**src/rtl/score_pkg.sv**
```systemverilog
// Shared types and constants for the score keeper and its BCD digit adder.
package score_pkg;

    typedef enum logic [1:0] {
        S_IDLE   = 2'd0,
        S_ONES   = 2'd1,
        S_TENS   = 2'd2,
        S_COMMIT = 2'd3
    } state_t;

    localparam logic [3:0] BCD_MAX_DIGIT     = 4'd9;
    localparam logic [7:0] DEFAULT_MAX_SCORE = 8'h99;

endpackage

```
**src/rtl/bcd_digit_add.sv**
```systemverilog
// Single-digit BCD adder with decimal adjust; shared by the ones and tens steps.
module bcd_digit_add
    import score_pkg::*;
(
    input  logic [3:0] a,
    input  logic [3:0] b,
    input  logic       cin,
    output logic [3:0] sum,
    output logic       cout
);

    logic [4:0] raw;

    // Binary add, then subtract ten when the result leaves the decimal range.
    always_comb begin
        raw  = {1'b0, a} + {1'b0, b} + {4'b0000, cin};
        cout = (raw > {1'b0, BCD_MAX_DIGIT});
        sum  = cout ? (raw[3:0] - 4'd10) : raw[3:0];
    end

endmodule

```
**src/rtl/score_keeper.sv**
```systemverilog
// Two-digit BCD score accumulator with saturation, sticky sat flag and a
// high score that persists across clear.
module score_keeper
    import score_pkg::*;
#(
    parameter logic [7:0] MAX_SCORE = DEFAULT_MAX_SCORE,
    parameter logic [3:0] MAX_ADD   = 4'd9
) (
    input  logic       clk,
    input  logic       rst,
    input  logic       clear,
    input  logic       add_valid,
    input  logic [3:0] add_value,
    output logic       add_ready,
    output logic [7:0] score,
    output logic [7:0] hi_score,
    output logic       sat,
    output logic       new_high
);

    state_t     state_q, state_d;
    logic [3:0] val_q, val_d;
    logic [3:0] ones_q, ones_d;
    logic       carry_q, carry_d;
    logic [7:0] score_q, score_d;
    logic [7:0] hi_q, hi_d;
    logic       sat_q, sat_d;
    logic       new_high_q, new_high_d;

    logic [3:0] add_a, add_b, add_sum;
    logic       add_cin, add_cout;

    // One adder serves both digit steps; its operands follow the FSM state.
    bcd_digit_add u_digit (
        .a    (add_a),
        .b    (add_b),
        .cin  (add_cin),
        .sum  (add_sum),
        .cout (add_cout)
    );

    assign add_ready = (state_q == S_IDLE) && !clear;
    assign score     = score_q;
    assign hi_score  = hi_q;
    assign sat       = sat_q;
    assign new_high  = new_high_q;

    // Next-state, datapath sequencing and clear handling.
    always_comb begin
        state_d    = state_q;
        val_d      = val_q;
        ones_d     = ones_q;
        carry_d    = carry_q;
        score_d    = score_q;
        hi_d       = hi_q;
        sat_d      = sat_q;
        new_high_d = 1'b0;

        if (state_q == S_TENS) begin
            add_a   = score_q[7:4];
            add_b   = 4'd0;
            add_cin = carry_q;
        end else begin
            add_a   = score_q[3:0];
            add_b   = val_q;
            add_cin = 1'b0;
        end

        case (state_q)
            S_IDLE: begin
                if (add_valid && add_ready) begin
                    val_d   = (add_value > MAX_ADD) ? MAX_ADD : add_value;
                    state_d = S_ONES;
                end
            end
            S_ONES: begin
                ones_d  = add_sum;
                carry_d = add_cout;
                state_d = S_TENS;
            end
            S_TENS: begin
                if (add_cout || ({add_sum, ones_q} > MAX_SCORE)) begin
                    score_d = MAX_SCORE;
                    sat_d   = 1'b1;
                end else begin
                    score_d = {add_sum, ones_q};
                end
                state_d = S_COMMIT;
            end
            S_COMMIT: begin
                if (score_q > hi_q) begin
                    hi_d       = score_q;
                    new_high_d = 1'b1;
                end
                state_d = S_IDLE;
            end
            default: state_d = S_IDLE;
        endcase

        // Clear discards any in-flight add but leaves the high score alone.
        if (clear) begin
            state_d    = S_IDLE;
            score_d    = '0;
            sat_d      = 1'b0;
            new_high_d = 1'b0;
            hi_d       = hi_q;
        end
    end

    // State and datapath registers with synchronous reset.
    always_ff @(posedge clk) begin
        if (rst) begin
            state_q    <= S_IDLE;
            val_q      <= '0;
            ones_q     <= '0;
            carry_q    <= 1'b0;
            score_q    <= '0;
            hi_q       <= '0;
            sat_q      <= 1'b0;
            new_high_q <= 1'b0;
        end else begin
            state_q    <= state_d;
            val_q      <= val_d;
            ones_q     <= ones_d;
            carry_q    <= carry_d;
            score_q    <= score_d;
            hi_q       <= hi_d;
            sat_q      <= sat_d;
            new_high_q <= new_high_d;
        end
    end

endmodule

```
**config.mk**
```make
export PLATFORM = asap7
export DESIGN_NAME = score_keeper
export DESIGN_NICKNAME = d
export VERILOG_FILES = /design/src/rtl/score_pkg.sv /design/src/rtl/bcd_digit_add.sv /design/src/rtl/score_keeper.sv
export SDC_FILE = /design/constraint.sdc
export NUM_CORES = 1
export LEC_CHECK = 0
export BUFFER_PORTS_ARGS = -buffer_cell BUFx2_ASAP7_75t_R
export CORE_MARGIN = 0.5
export CORE_UTILIZATION = 59
export CORNER = BC
export DETAILED_ROUTE_END_ITERATION = 8
export HOLD_SLACK_MARGIN = 12.0
export PLACE_DENSITY_LB_ADDON = 0.3
export SYNTH_ARGS = -nofsm -noshare
export SYNTH_HDL_FRONTEND = slang
export SYNTH_SLANG_ARGS = --single-unit
```
**constraint.sdc**
```tcl
# times in ps, capacitances in fF
create_clock -name clk -period 270 [get_ports clk]
set_input_delay 40.5 -clock clk [delete_from_list [all_inputs] [get_ports clk]]
set_output_delay 40.5 -clock clk [all_outputs]
set_load 2 [all_outputs]
```
==> impl_metrics.py, run 1 <==
metrics = {
    "sta": {
        "fin_crit_sh_pct": 92.3,
        "fin_skew_ps": 3.38,
        "setup_violations": 0,
        "final-max-slew-violation-count": 0,
        "worst_pin_slew_ps": 104,
        "fin_ws_ps": 20.7,
        "maxSlewHeadroom_pct": 67.6,
        "timing.fmax_ghz": 4.01,
        "period_needed_ps": 249,
        "tns_ps": 0,
        "rsz0062_at_grt": "no",
        "hold_viol_final": 0,
    },
    "power": {
        "p_leak_uw": 0.0231,
        "p_int_uw": 340,
        "seq_power_share_pct": 40.2,
        "power.switching_uw": 124,
        "ir_drop_uv": 4390,
        "clkPwrFrac_pct": 40.2,
        "swShare_pct": 26.8,
        "finalPower_uw": 464,
        "p_comb_share_pct": 19.6,
        "power.density_nw_per_um2": 13600,
    },
    "final_layout": {
        "nNetsFinal": 283,
        "instances_no_fill": 328,
        "seqCellArea_sq_um": 8.46,
        "diodes": 0,
        "multi_input_area_sq_um": 19.2,
        "drive_above_1_share_pct": 34.4,
        "fillCellCount": 283,
        "syn2layout_area_growth_pct": 11.9,
    },
    "critical_path": {
        "cp.buffers_inverters": 1,
        "path_depth": 7,
        "critPathMaxFanout": 10,
        "crit_path_frequent_cell": "AO21x2",
        "worstPathArrival_ps": 279,
        "r2r_slack_ps": 21,
        "worstPathRequired_ps": 299,
        "crit_family": "compound AO/OA/AOI/OAI gates",
        "crit_chain": "INVx8 > AOI211x1 > OR4x2 > AO21x2 > NAND2x2 > AO21x2 > OA31x2",
        "endpoint": "score[0]",
        "slowest_delay_ps": 67,
        "r2r_start": "state_q[1]",
        "critPathLaunchType": "register",
        "reg2reg_to": "score[0]",
        "ff2ff_path_depth": 7,
        "critPathLaunch": "state_q[1]",
        "endpoint_kind": "register",
        "worstSetupPathType": "register to register",
        "crit_path_top_delay_cell": "DFFHQNx1",
    },
    "global_route": {
        "overflow": 0,
        "grt_max_degree": 19,
        "grt_pass1_vias": 2096,
        "grtUsageTotal_pct": 11.1,
        "grt_pass1_wl_um": 943,
    },
    "detailed_routing": {
        "wl_m4_um": 57,
        "wl_per_cell_um": 1.78,
        "drc": 0,
        "wl_um": 583,
        "wl_m2_um": 227,
        "antenna_left": 0,
        "vias": 2382,
        "drtIter0Drc": 39,
        "vias_per_cell": 7.26,
        "firstDrtPassIters": 4,
        "top_layer_used": "M5",
        "wl_m3_um": 287,
    },
    "clocking": {
        "ctsHtreeMaxLevel": 2,
        "cts_tree": "done",
        "holdBufCountCts": 0,
        "cts_resized": 0,
        "clock-sinks": 29,
        "clk_latency_ps": 38,
        "cts-buffers-inserted": 5,
        "post-cts-setup-buffers": 0,
        "clkTransAtPathRegs_ps": 23,
        "clockBufferDepth": 2,
        "root_buffer": "BUFx2",
    },
    "logic_synthesis": {
        "syn_area_per_cell_sq_um": 0.120,
        "synth.distinct_cells": 37,
        "syn_inst": 254,
        "netlist_area_sq_um": 30.5,
        "seq_area_frac_synth_pct": 27.8,
        "synthesis.nets": 262,
        "ys_ff_latch": 29,
        "ys_warn_count": 1,
    },
    "job": {
        "maxCapViolCount": 0,
    },
    "die": {
        "fp.dieH_um": 8.19,
        "io_pins": 27,
        "die_w_um": 8.19,
        "rows": 26,
        "initial_core_util_pct": 60.9,
        "core_sq_um": 50.0,
        "dieArea_sq_um": 67.0,
    },
    "outcome": {
        "status": "finished, final reports clean",
    },
    "min_path": {
        "hp-class": "input port to register",
    },
    "place": {
        "detailed_place_hpwl_um": 432,
        "gp_congestion": 0.522,
        "place_worst_setup_slack_ps": 23.4,
        "post-place-cells": 320,
        "portBuffers": 26,
    },
}
[kinds of logic (layout without fill, tap and decap cells)]
group | after synthesis | count (layout) | share of synthesized area [%]
simple gates | 96 | 96 | 28.8
compound gates | 76 | 76 | 31.2
buf+inv | 47 | 69 | 9.14
flops | 29 | 29 | 27.8
xor+xnor | 5 | 5 | 2.63
fa+ha+maj | 1 | 1 | 0.431
[cells in the final DEF (no fill, tap or decap), drive strengths merged]
cell type,netlist,final
OA31,3,3
MAJ,1,1
AO221,3,3
NAND2,20,20
AND3,17,17
DFFHQN,29,29
NOR2,6,6
OR2,5,5
AND2,11,11
NAND3,2,2
AO32,10,10
AO31,1,1
AO21,12,12
AND4,4,4
AO22,2,2
AOI211,6,6
AOI21,11,11
AO211,2,2
OA22,1,1
BUF,13,35
OAI21,2,2
OR4,1,1
OA21,13,13
OA211,10,10
INV,34,34
OR3,30,30
XNOR2,5,5
[state kept, by name, indices dropped and copies added (netlist names)]
register  cells
carry_q       1
hi_score      8
new_high      1
ones_q        4
state_q       2
score         8
sat           1
val_q         4
[tightest hold or removal path: cells and delay by family]
family	cells	cell delay [ps]
AOI/OAI and AO/OA	1	16
buffers and inverters	1	11
and+or+nand+nor	1	11
[final cells by class]
| cell class | count | share of cell area [%] |
|---|---|---|
| inverter | 34 | 4.79 |
| tap | 52 | 4.45 |
| multi-input combinational | 178 | 56.4 |
| timing repair buffer | 27 | 5.82 |
| clock buffer | 8 | 3.72 |
| sequential | 29 | 24.8 |
[how the worst min path moves through the flow]
stage / from / end / slack (ps) / depth (start not counted)
3_5_place_dp: sat / sat / 50 / 2
3_3_place_gp: sat / sat / 50 / 2
4_1_cts: add_value[2] / val_q[2] / 26 / 3
5_1_grt: add_value[1] / val_q[1] / 25 / 3
2_1_floorplan: ones_q[1] / ones_q[1] / 50 / 2
6_report: add_value[1] / val_q[1] / 27 / 3
[synthesized netlist by cell type (all sizes together)]
library cell	n	area (sq um)
OA22	1	0.146
AO31	1	0.233
DFFHQN	29	8.46
OAI21	2	0.233
AND2	11	0.962
AO21	12	1.08
XNOR2	5	0.802
NAND2	20	1.81
NAND3	2	0.321
MAJ	1	0.131
INV	34	1.63
BUF	13	1.15
AO221	3	0.437
OR4	1	0.117
AOI21	11	1.28
AOI211	6	1.05
AO22	2	0.262
AO211	2	0.467
OA31	3	0.656
OA211	10	1.17
OR2	5	0.525
AO32	10	1.18
OA21	13	1.33
OR3	30	2.62
AND4	4	0.408
NOR2	6	0.525
AND3	17	1.49
[metal layers]
metal / up-vias / global-route usage [%]
M1: 943 / -
M2: 1268 / 26.9
M3: 156 / 21.8
M4: 15 / 2.65
M5: 0 / 2.58
M6: 0 / 0
M7: - / 0
[power by group through the flow]
stage          logic [uW]  clock network (uW)  registers [uW]
2_1_floorplan        76.8                   0             191
3_3_place_gp         89.7                   0             193
3_5_place_dp         90.1                   0             193
4_1_cts              90.6                 187             187
5_1_grt              94.5                 192             187
6_report             90.8                 187             186
[stage by stage]
| stage | hold WS [ps] | util [%] | cell area, sq um |
|---|---|---|---|
| 6_report | 27.0 | 68.1 | 34.1 |
| 5_1_grt | 25.4 | 68.1 | 34.1 |
| 4_1_cts | 26.3 | 68.1 | 34.1 |
| 3_5_place_dp | 50.2 | 65.6 | 32.8 |
| 3_3_place_gp | 49.7 | 65.6 | 32.8 |
| 2_1_floorplan | 49.9 | - | 30.5 |
No activity file was read; power rests on OpenSTA's default activity.
==> inputs of run 2 (changes only) <==
Settings changed: ABC_AREA set to 1, HOLD_SLACK_MARGIN 12.0 to 8.0, TNS_END_PERCENT set to 100.
==> impl_metrics.py, run 2 <==
metrics = {
    "logic_synthesis": {
        "synth_top_area_share_pct": 29.1,
        "synth_common_cells": "INVx1 (43), NAND2x1 (30), DFFHQNx1 (29), NOR2x1 (26), AOI21x1 (24)",
        "synth.distinct_cells": 30,
        "synthesis.nets": 257,
        "netlist_area_sq_um": 29.1,
        "synthTopCellsByArea": "DFFHQNx1 (29%), AOI21x1 (9.6%), NAND2x1 (9.0%)",
        "synthArstFlopShare_pct": 0,
        "syn_inst": 249,
        "ys.flop_type": "DFFHQNx1",
        "seq_area_frac_synth_pct": 29.1,
        "yosysMostFrequentCell": "INVx1",
        "syn_area_per_cell_sq_um": 0.117,
        "synth_top_cell_by_area": "DFFHQNx1",
        "ys_ff_latch": 29,
        "ys_warn_count": 1,
    },
    "detailed_routing": {
        "wl_per_cell_um": 1.61,
        "wl_m2_um": 206,
        "firstDrtPassIters": 4,
        "drc": 0,
        "drtIter0Drc": 21,
        "wl_um": 610,
        "antenna_left": 0,
        "wl_m4_um": 50,
        "vias": 2374,
        "wl_m3_um": 337,
        "vias_per_cell": 6.25,
    },
    "sta": {
        "hold_viol_final": 0,
        "fin_ws_ps": -9.66,
        "fin_crit_sh_pct": 104,
        "tns_ps": -44.6,
        "timing.fmax_ghz": 3.58,
        "whs_ps": 15.8,
        "rsz0062_at_grt": "yes",
        "maxSlewHeadroom_pct": 77.9,
        "setup_violations": 5,
        "period_needed_ps": 280,
        "worst_pin_slew_ps": 70.8,
        "fin_skew_ps": 2.79,
        "final-max-slew-violation-count": 0,
    },
    "final_layout": {
        "layout_commonest_cell": "BUFx3",
        "finish.instance_area_sq_um": 38.1,
        "multi_input_area_sq_um": 18.0,
        "syn2layout_area_growth_pct": 30.8,
        "diodes": 0,
        "seqCellArea_sq_um": 8.49,
        "layout_common_cells": "BUFx3 (47), INVx1 (43), BUFx2 (32)",
        "drive_above_1_share_pct": 42.7,
        "instances_no_fill": 380,
        "fillCellCount": 235,
        "finish.utilization_pct": 80.9,
        "nNetsFinal": 337,
    },
    "power": {
        "clkPwrFrac_pct": 38.9,
        "power.switching_uw": 87.6,
        "power.density_nw_per_um2": 9280,
        "p_int_uw": 266,
        "swShare_pct": 24.8,
        "p_leak_uw": 0.0295,
        "p_comb_share_pct": 13.7,
        "seq_power_share_pct": 47.4,
        "ir_drop_uv": 2780,
    },
    "global_route": {
        "grt_max_degree": 18,
        "grt_busiest_layer": "M3",
        "grt_use_m2_pct": 24.6,
        "grtUsageTotal_pct": 12.0,
        "grt_pass1_wl_um": 980,
        "overflow": 0,
        "grt_util_m3_pct": 26.7,
        "grt_util_m4_pct": 2.84,
        "grt_pass1_vias": 2227,
    },
    "min_path": {
        "hp-class": "input port to register",
        "hold_path.startpoint": "rst",
        "min_delay_path_depth": 2,
        "min_to": "val_q[3]",
    },
    "critical_path": {
        "r2r_start": "state_q[1]",
        "worstPathRequired_ps": 295,
        "ff2ff_path_depth": 16,
        "endpoint_kind": "register",
        "worstPathArrival_ps": 305,
        "r2r_slack_ps": -10,
        "critPathMaxFanout": 7,
        "worstSetupPathType": "register to register",
        "reg2reg_to": "sat",
        "critPathLaunchType": "register",
    },
    "clocking": {
        "clock-sinks": 29,
        "root_buffer": "BUFx2",
        "cts-buffers-inserted": 5,
        "cts_tree": "done",
        "ctsHtreeMaxLevel": 2,
        "clkTransAtPathRegs_ps": 21,
        "clockBufferDepth": 2,
        "clk_latency_ps": 37,
        "holdBufCountCts": 0,
    },
    "die": {
        "die_w_um": 8.02,
        "dieArea_sq_um": 64.3,
        "rows": 25,
        "core_sq_um": 47.0,
        "fp.dieH_um": 8.02,
        "io_pins": 27,
        "initial_core_util_pct": 61.9,
    },
    "place": {
        "post-place-cells": 359,
        "gp_congestion": 0.518,
        "portBuffers": 26,
        "placed_area_sq_um": 35.7,
        "detailed_place_hpwl_um": 475,
    },
    "outcome": {
        "status": "finished with violations",
        "violations": "negative setup slack",
    },
    "job": {
        "maxCapViolCount": 0,
    },
}
## run 2: final cells by class
cell class / count / share of cell area [%]
multi-input combinational: 165 / 47.4
sequential: 29 / 22.3
timing repair buffer: 79 / 18.0
inverter: 49 / 6.09
tap: 50 / 3.83
clock buffer: 8 / 2.38
## run 2: timing repair
action / in CTS / in global routing
resized for setup: 8 / 1
setup buffers: 8 / 5
hold endpoints to repair: 0 / 0
pin swaps: 17 / 3
endpoints found under the setup margin: 5 / 6
## run 2: layer usage
layer	vias to the layer above	share of wire [%]
M1	961	-
M2	1266	34
M3	124	55
M4	23	8.2
M5	0	2.5
M6	0	0
M7	-	0
## run 2: kinds of logic (layout without fill, tap and decap cells)
group | count (synthesis) | after routing | synth area share [%]
adders and majority gates | 1 | 1 | 0.451
xor gates and xnor gates | 4 | 4 | 2.21
AOI/OAI and AO/OA | 78 | 78 | 30.5
buffers and inverters | 55 | 136 | 9.92
and+or+nand+nor | 82 | 82 | 27.9
DFF | 29 | 29 | 29.1
## run 2: through the flow
stage / setup slack, ps / total power [uW]
after floorplan: -6.62 / 206
after global placement: -2.35 / 218
after detailed placement: -7.59 / 218
after CTS: -2.96 / 352
after global routing: -15.7 / 360
final: -9.66 / 353
## run 2: worst max-delay path, cell delays in order, from the launching register on
cell	delay, ps
DFFHQNx2	54
INVx6	9
NAND2x2	15
BUFx3	22
NAND2x2	8
OAI21x1	12
AOI21x1	15
NAND2x1	12
BUFx3	15
NAND2x1	11
XOR2x2	26
NAND2x1	11
OAI21x1	10
NAND2x1	9
AOI21x1	10
OAI21x1	14
AOI21x1	11
## run 2: power by group through the flow
stage	Combinational, uW	Clock, uW	Sequential, uW
2_1_floorplan	33.0	0	173
4_1_cts	47.1	137	167
3_5_place_dp	44.7	0	174
3_3_place_gp	44.2	0	174
6_report	48.4	138	167
5_1_grt	50.0	142	167
## run 2: how the worst max path moves through the flow
| stage | start | endpoint | cells past startpoint |
|---|---|---|---|
| final | state_q[1] | sat | 16 |
| after global routing | state_q[1] | score[1] | 15 |
| after CTS | state_q[1] | score[2] | 15 |
| after detailed placement | state_q[1] | sat | 15 |
| after global placement | state_q[1] | sat | 15 |
| after floorplan | state_q[1] | sat | 15 |
==> inputs of run 3 (changes only) <==
Settings changed: CTS_CLUSTER_SIZE set to 14, TNS_END_PERCENT 100 to 20.
==> impl_metrics.py, run 3 (same netlist as run 2, synthesis figures left out) <==
metrics = {
    "outcome": {
        "status": "finished with violations",
        "violations": "negative setup slack",
    },
    "power": {
        "ir_drop_uv": 2720,
        "p_leak_uw": 0.0274,
        "swShare_pct": 26.9,
        "p_comb_share_pct": 14.8,
        "power.switching_uw": 82.2,
        "finalPower_uw": 305,
        "seq_power_share_pct": 54.9,
        "p_int_uw": 223,
        "power.density_nw_per_um2": 8400,
        "clkPwrFrac_pct": 30.4,
    },
    "detailed_routing": {
        "vias": 2272,
        "wl_m3_um": 293,
        "drc": 0,
        "drtIter0Drc": 17,
        "wl_um": 556,
        "firstDrtPassIters": 3,
        "antenna_left": 0,
        "wl_m2_um": 200,
        "top_layer_used": "M5",
        "vias_per_cell": 6.19,
        "wl_m4_um": 47,
        "wl_per_cell_um": 1.51,
    },
    "die": {
        "core_sq_um": 47.0,
        "dieArea_sq_um": 64.3,
        "rows": 25,
        "fp.dieH_um": 8.02,
        "die_w_um": 8.02,
        "initial_core_util_pct": 61.9,
        "io_pins": 27,
    },
    "critical_path": {
        "r2r_slack_ps": -3,
        "reg2reg_to": "sat",
        "r2r_start": "state_q[1]",
        "worstPathArrival_ps": 297,
        "critPathMaxFanout": 5,
        "endpoint_kind": "register",
        "worstSetupPathType": "register to register",
        "critPathLaunchType": "register",
        "worstPathRequired_ps": 294,
        "ff2ff_path_depth": 14,
    },
    "sta": {
        "worst_pin_slew_ps": 71.8,
        "hold_viol_final": 0,
        "fin_ws_ps": -3.04,
        "final-max-slew-violation-count": 0,
        "maxSlewHeadroom_pct": 77.6,
        "timing.fmax_ghz": 3.66,
        "fin_crit_sh_pct": 101,
        "rsz0062_at_grt": "yes",
        "fin_skew_ps": 3.16,
        "setup_violations": 5,
        "period_needed_ps": 273,
    },
    "final_layout": {
        "layout_commonest_cell": "INVx1",
        "syn2layout_area_growth_pct": 24.9,
        "finish.utilization_pct": 77.3,
        "diodes": 0,
        "multi_input_area_sq_um": 17.8,
        "seqCellArea_sq_um": 8.49,
        "layout_common_cells": "INVx1 (43), BUFx3 (37), BUFx2 (32)",
        "fillCellCount": 263,
        "drive_above_1_share_pct": 39.1,
        "nNetsFinal": 325,
        "finish.instance_area_sq_um": 36.3,
    },
    "clocking": {
        "clock-sinks": 29,
        "ctsHtreeMaxLevel": 2,
        "cts-buffers-inserted": 5,
        "clkTransAtPathRegs_ps": 21,
        "cts_tree": "done",
        "root_buffer": "BUFx2",
        "clk_latency_ps": 36,
        "clockBufferDepth": 2,
    },
    "place": {
        "placed_area_sq_um": 35.4,
        "portBuffers": 26,
        "gp_congestion": 0.533,
        "detailed_place_hpwl_um": 456,
        "place_worst_setup_slack_ps": -5.90,
    },
    "job": {
        "maxCapViolCount": 0,
    },
    "global_route": {
        "overflow": 0,
        "grtUsageTotal_pct": 11.6,
        "grt_pass1_vias": 2195,
        "grt_max_degree": 18,
        "grt_pass1_wl_um": 946,
    },
    "min_path": {
        "min_delay_path_depth": 2,
        "hp-class": "input port to register",
        "hold_path.startpoint": "rst",
        "min_to": "val_q[3]",
    },
}
-- run 3: cell types whose count changed in the layout (fill, tap and decap cells not counted) --
cell / previous run / this run
BUFx3: 47 / 37
NAND2x1: 26 / 29
NAND2x2: 8 / 5
BUFx12: 2 / 0
BUFx6f: 5 / 4
NOR2x1: 25 / 26
NOR2x2: 3 / 2
-- run 3: critical path, stage by stage (launching register included) --
cell	delay [ps]
DFFHQNx2	54
BUFx6f	20
NOR2x2	13
NOR2x1	13
AOI21x1	18
OAI21x1	16
NAND2x1	14
XOR2x2	24
AOI21x1	18
NAND2x2	13
NAND2x2	10
NOR2x1	9
AOI21x1	10
OAI21x1	13
AOI21x1	11
-- run 3: how the worst max path moves through the flow --
stage | slack [ps] | depth (start not counted) | endpoint | start
after floorplan | -7 | 15 | sat | state_q[1]
after global placement | -0.9 | 15 | score[3] | state_q[1]
after detailed placement | -6 | 14 | score[3] | state_q[1]
after CTS | -2 | 14 | score[3] | state_q[1]
after global routing | -14 | 14 | score[2] | state_q[1]
final | -3 | 14 | sat | state_q[1]
-- run 3: final cells by class --
type	instances	area share, %
Inverter	49	6.38
Clock buffer	7	1.52
Tap cell	50	4.01
Timing Repair Buffer	67	15.7
Sequential cell	29	23.4
Multi-Input combinational cell	165	49.0
-- run 3: what timing repair did --
item                                    in CTS  in global routing
endpoints found under the setup margin       6                  6
resized for setup                            4                  0
pin swaps                                    3                  4
hold buffers                                 0                  0
setup buffers                                3                  0
-- run 3: power by group through the flow --
stage | Sequential, uW | Clock [uW] | Combinational [uW]
after floorplan | 173 | 0 | 33.0
after global placement | 174 | 0 | 43.9
after detailed placement | 174 | 0 | 44.3
after CTS | 168 | 92.7 | 44.8
after global routing | 168 | 97.4 | 46.8
final | 168 | 92.8 | 45.1
-- run 3: stage by stage --
stage                     setup TNS [ps]  hold WS, ps  cells
after CTS                          -5.73         15.3    367
after global placement             -2.50         37.2    357
after global routing               -72.9         14.7    367
final                              -12.5         15.4    367
after detailed placement           -20.6         37.1    357
after floorplan                    -25.8         35.4    249
-- run 3: layer usage --
layer / track usage, % / up-vias
M5: 3.64 / 0
M1: - / 936
M7: 0 / -
M3: 25.1 / 129
M4: 2.90 / 20
M6: 0 / 0
M2: 24.1 / 1187
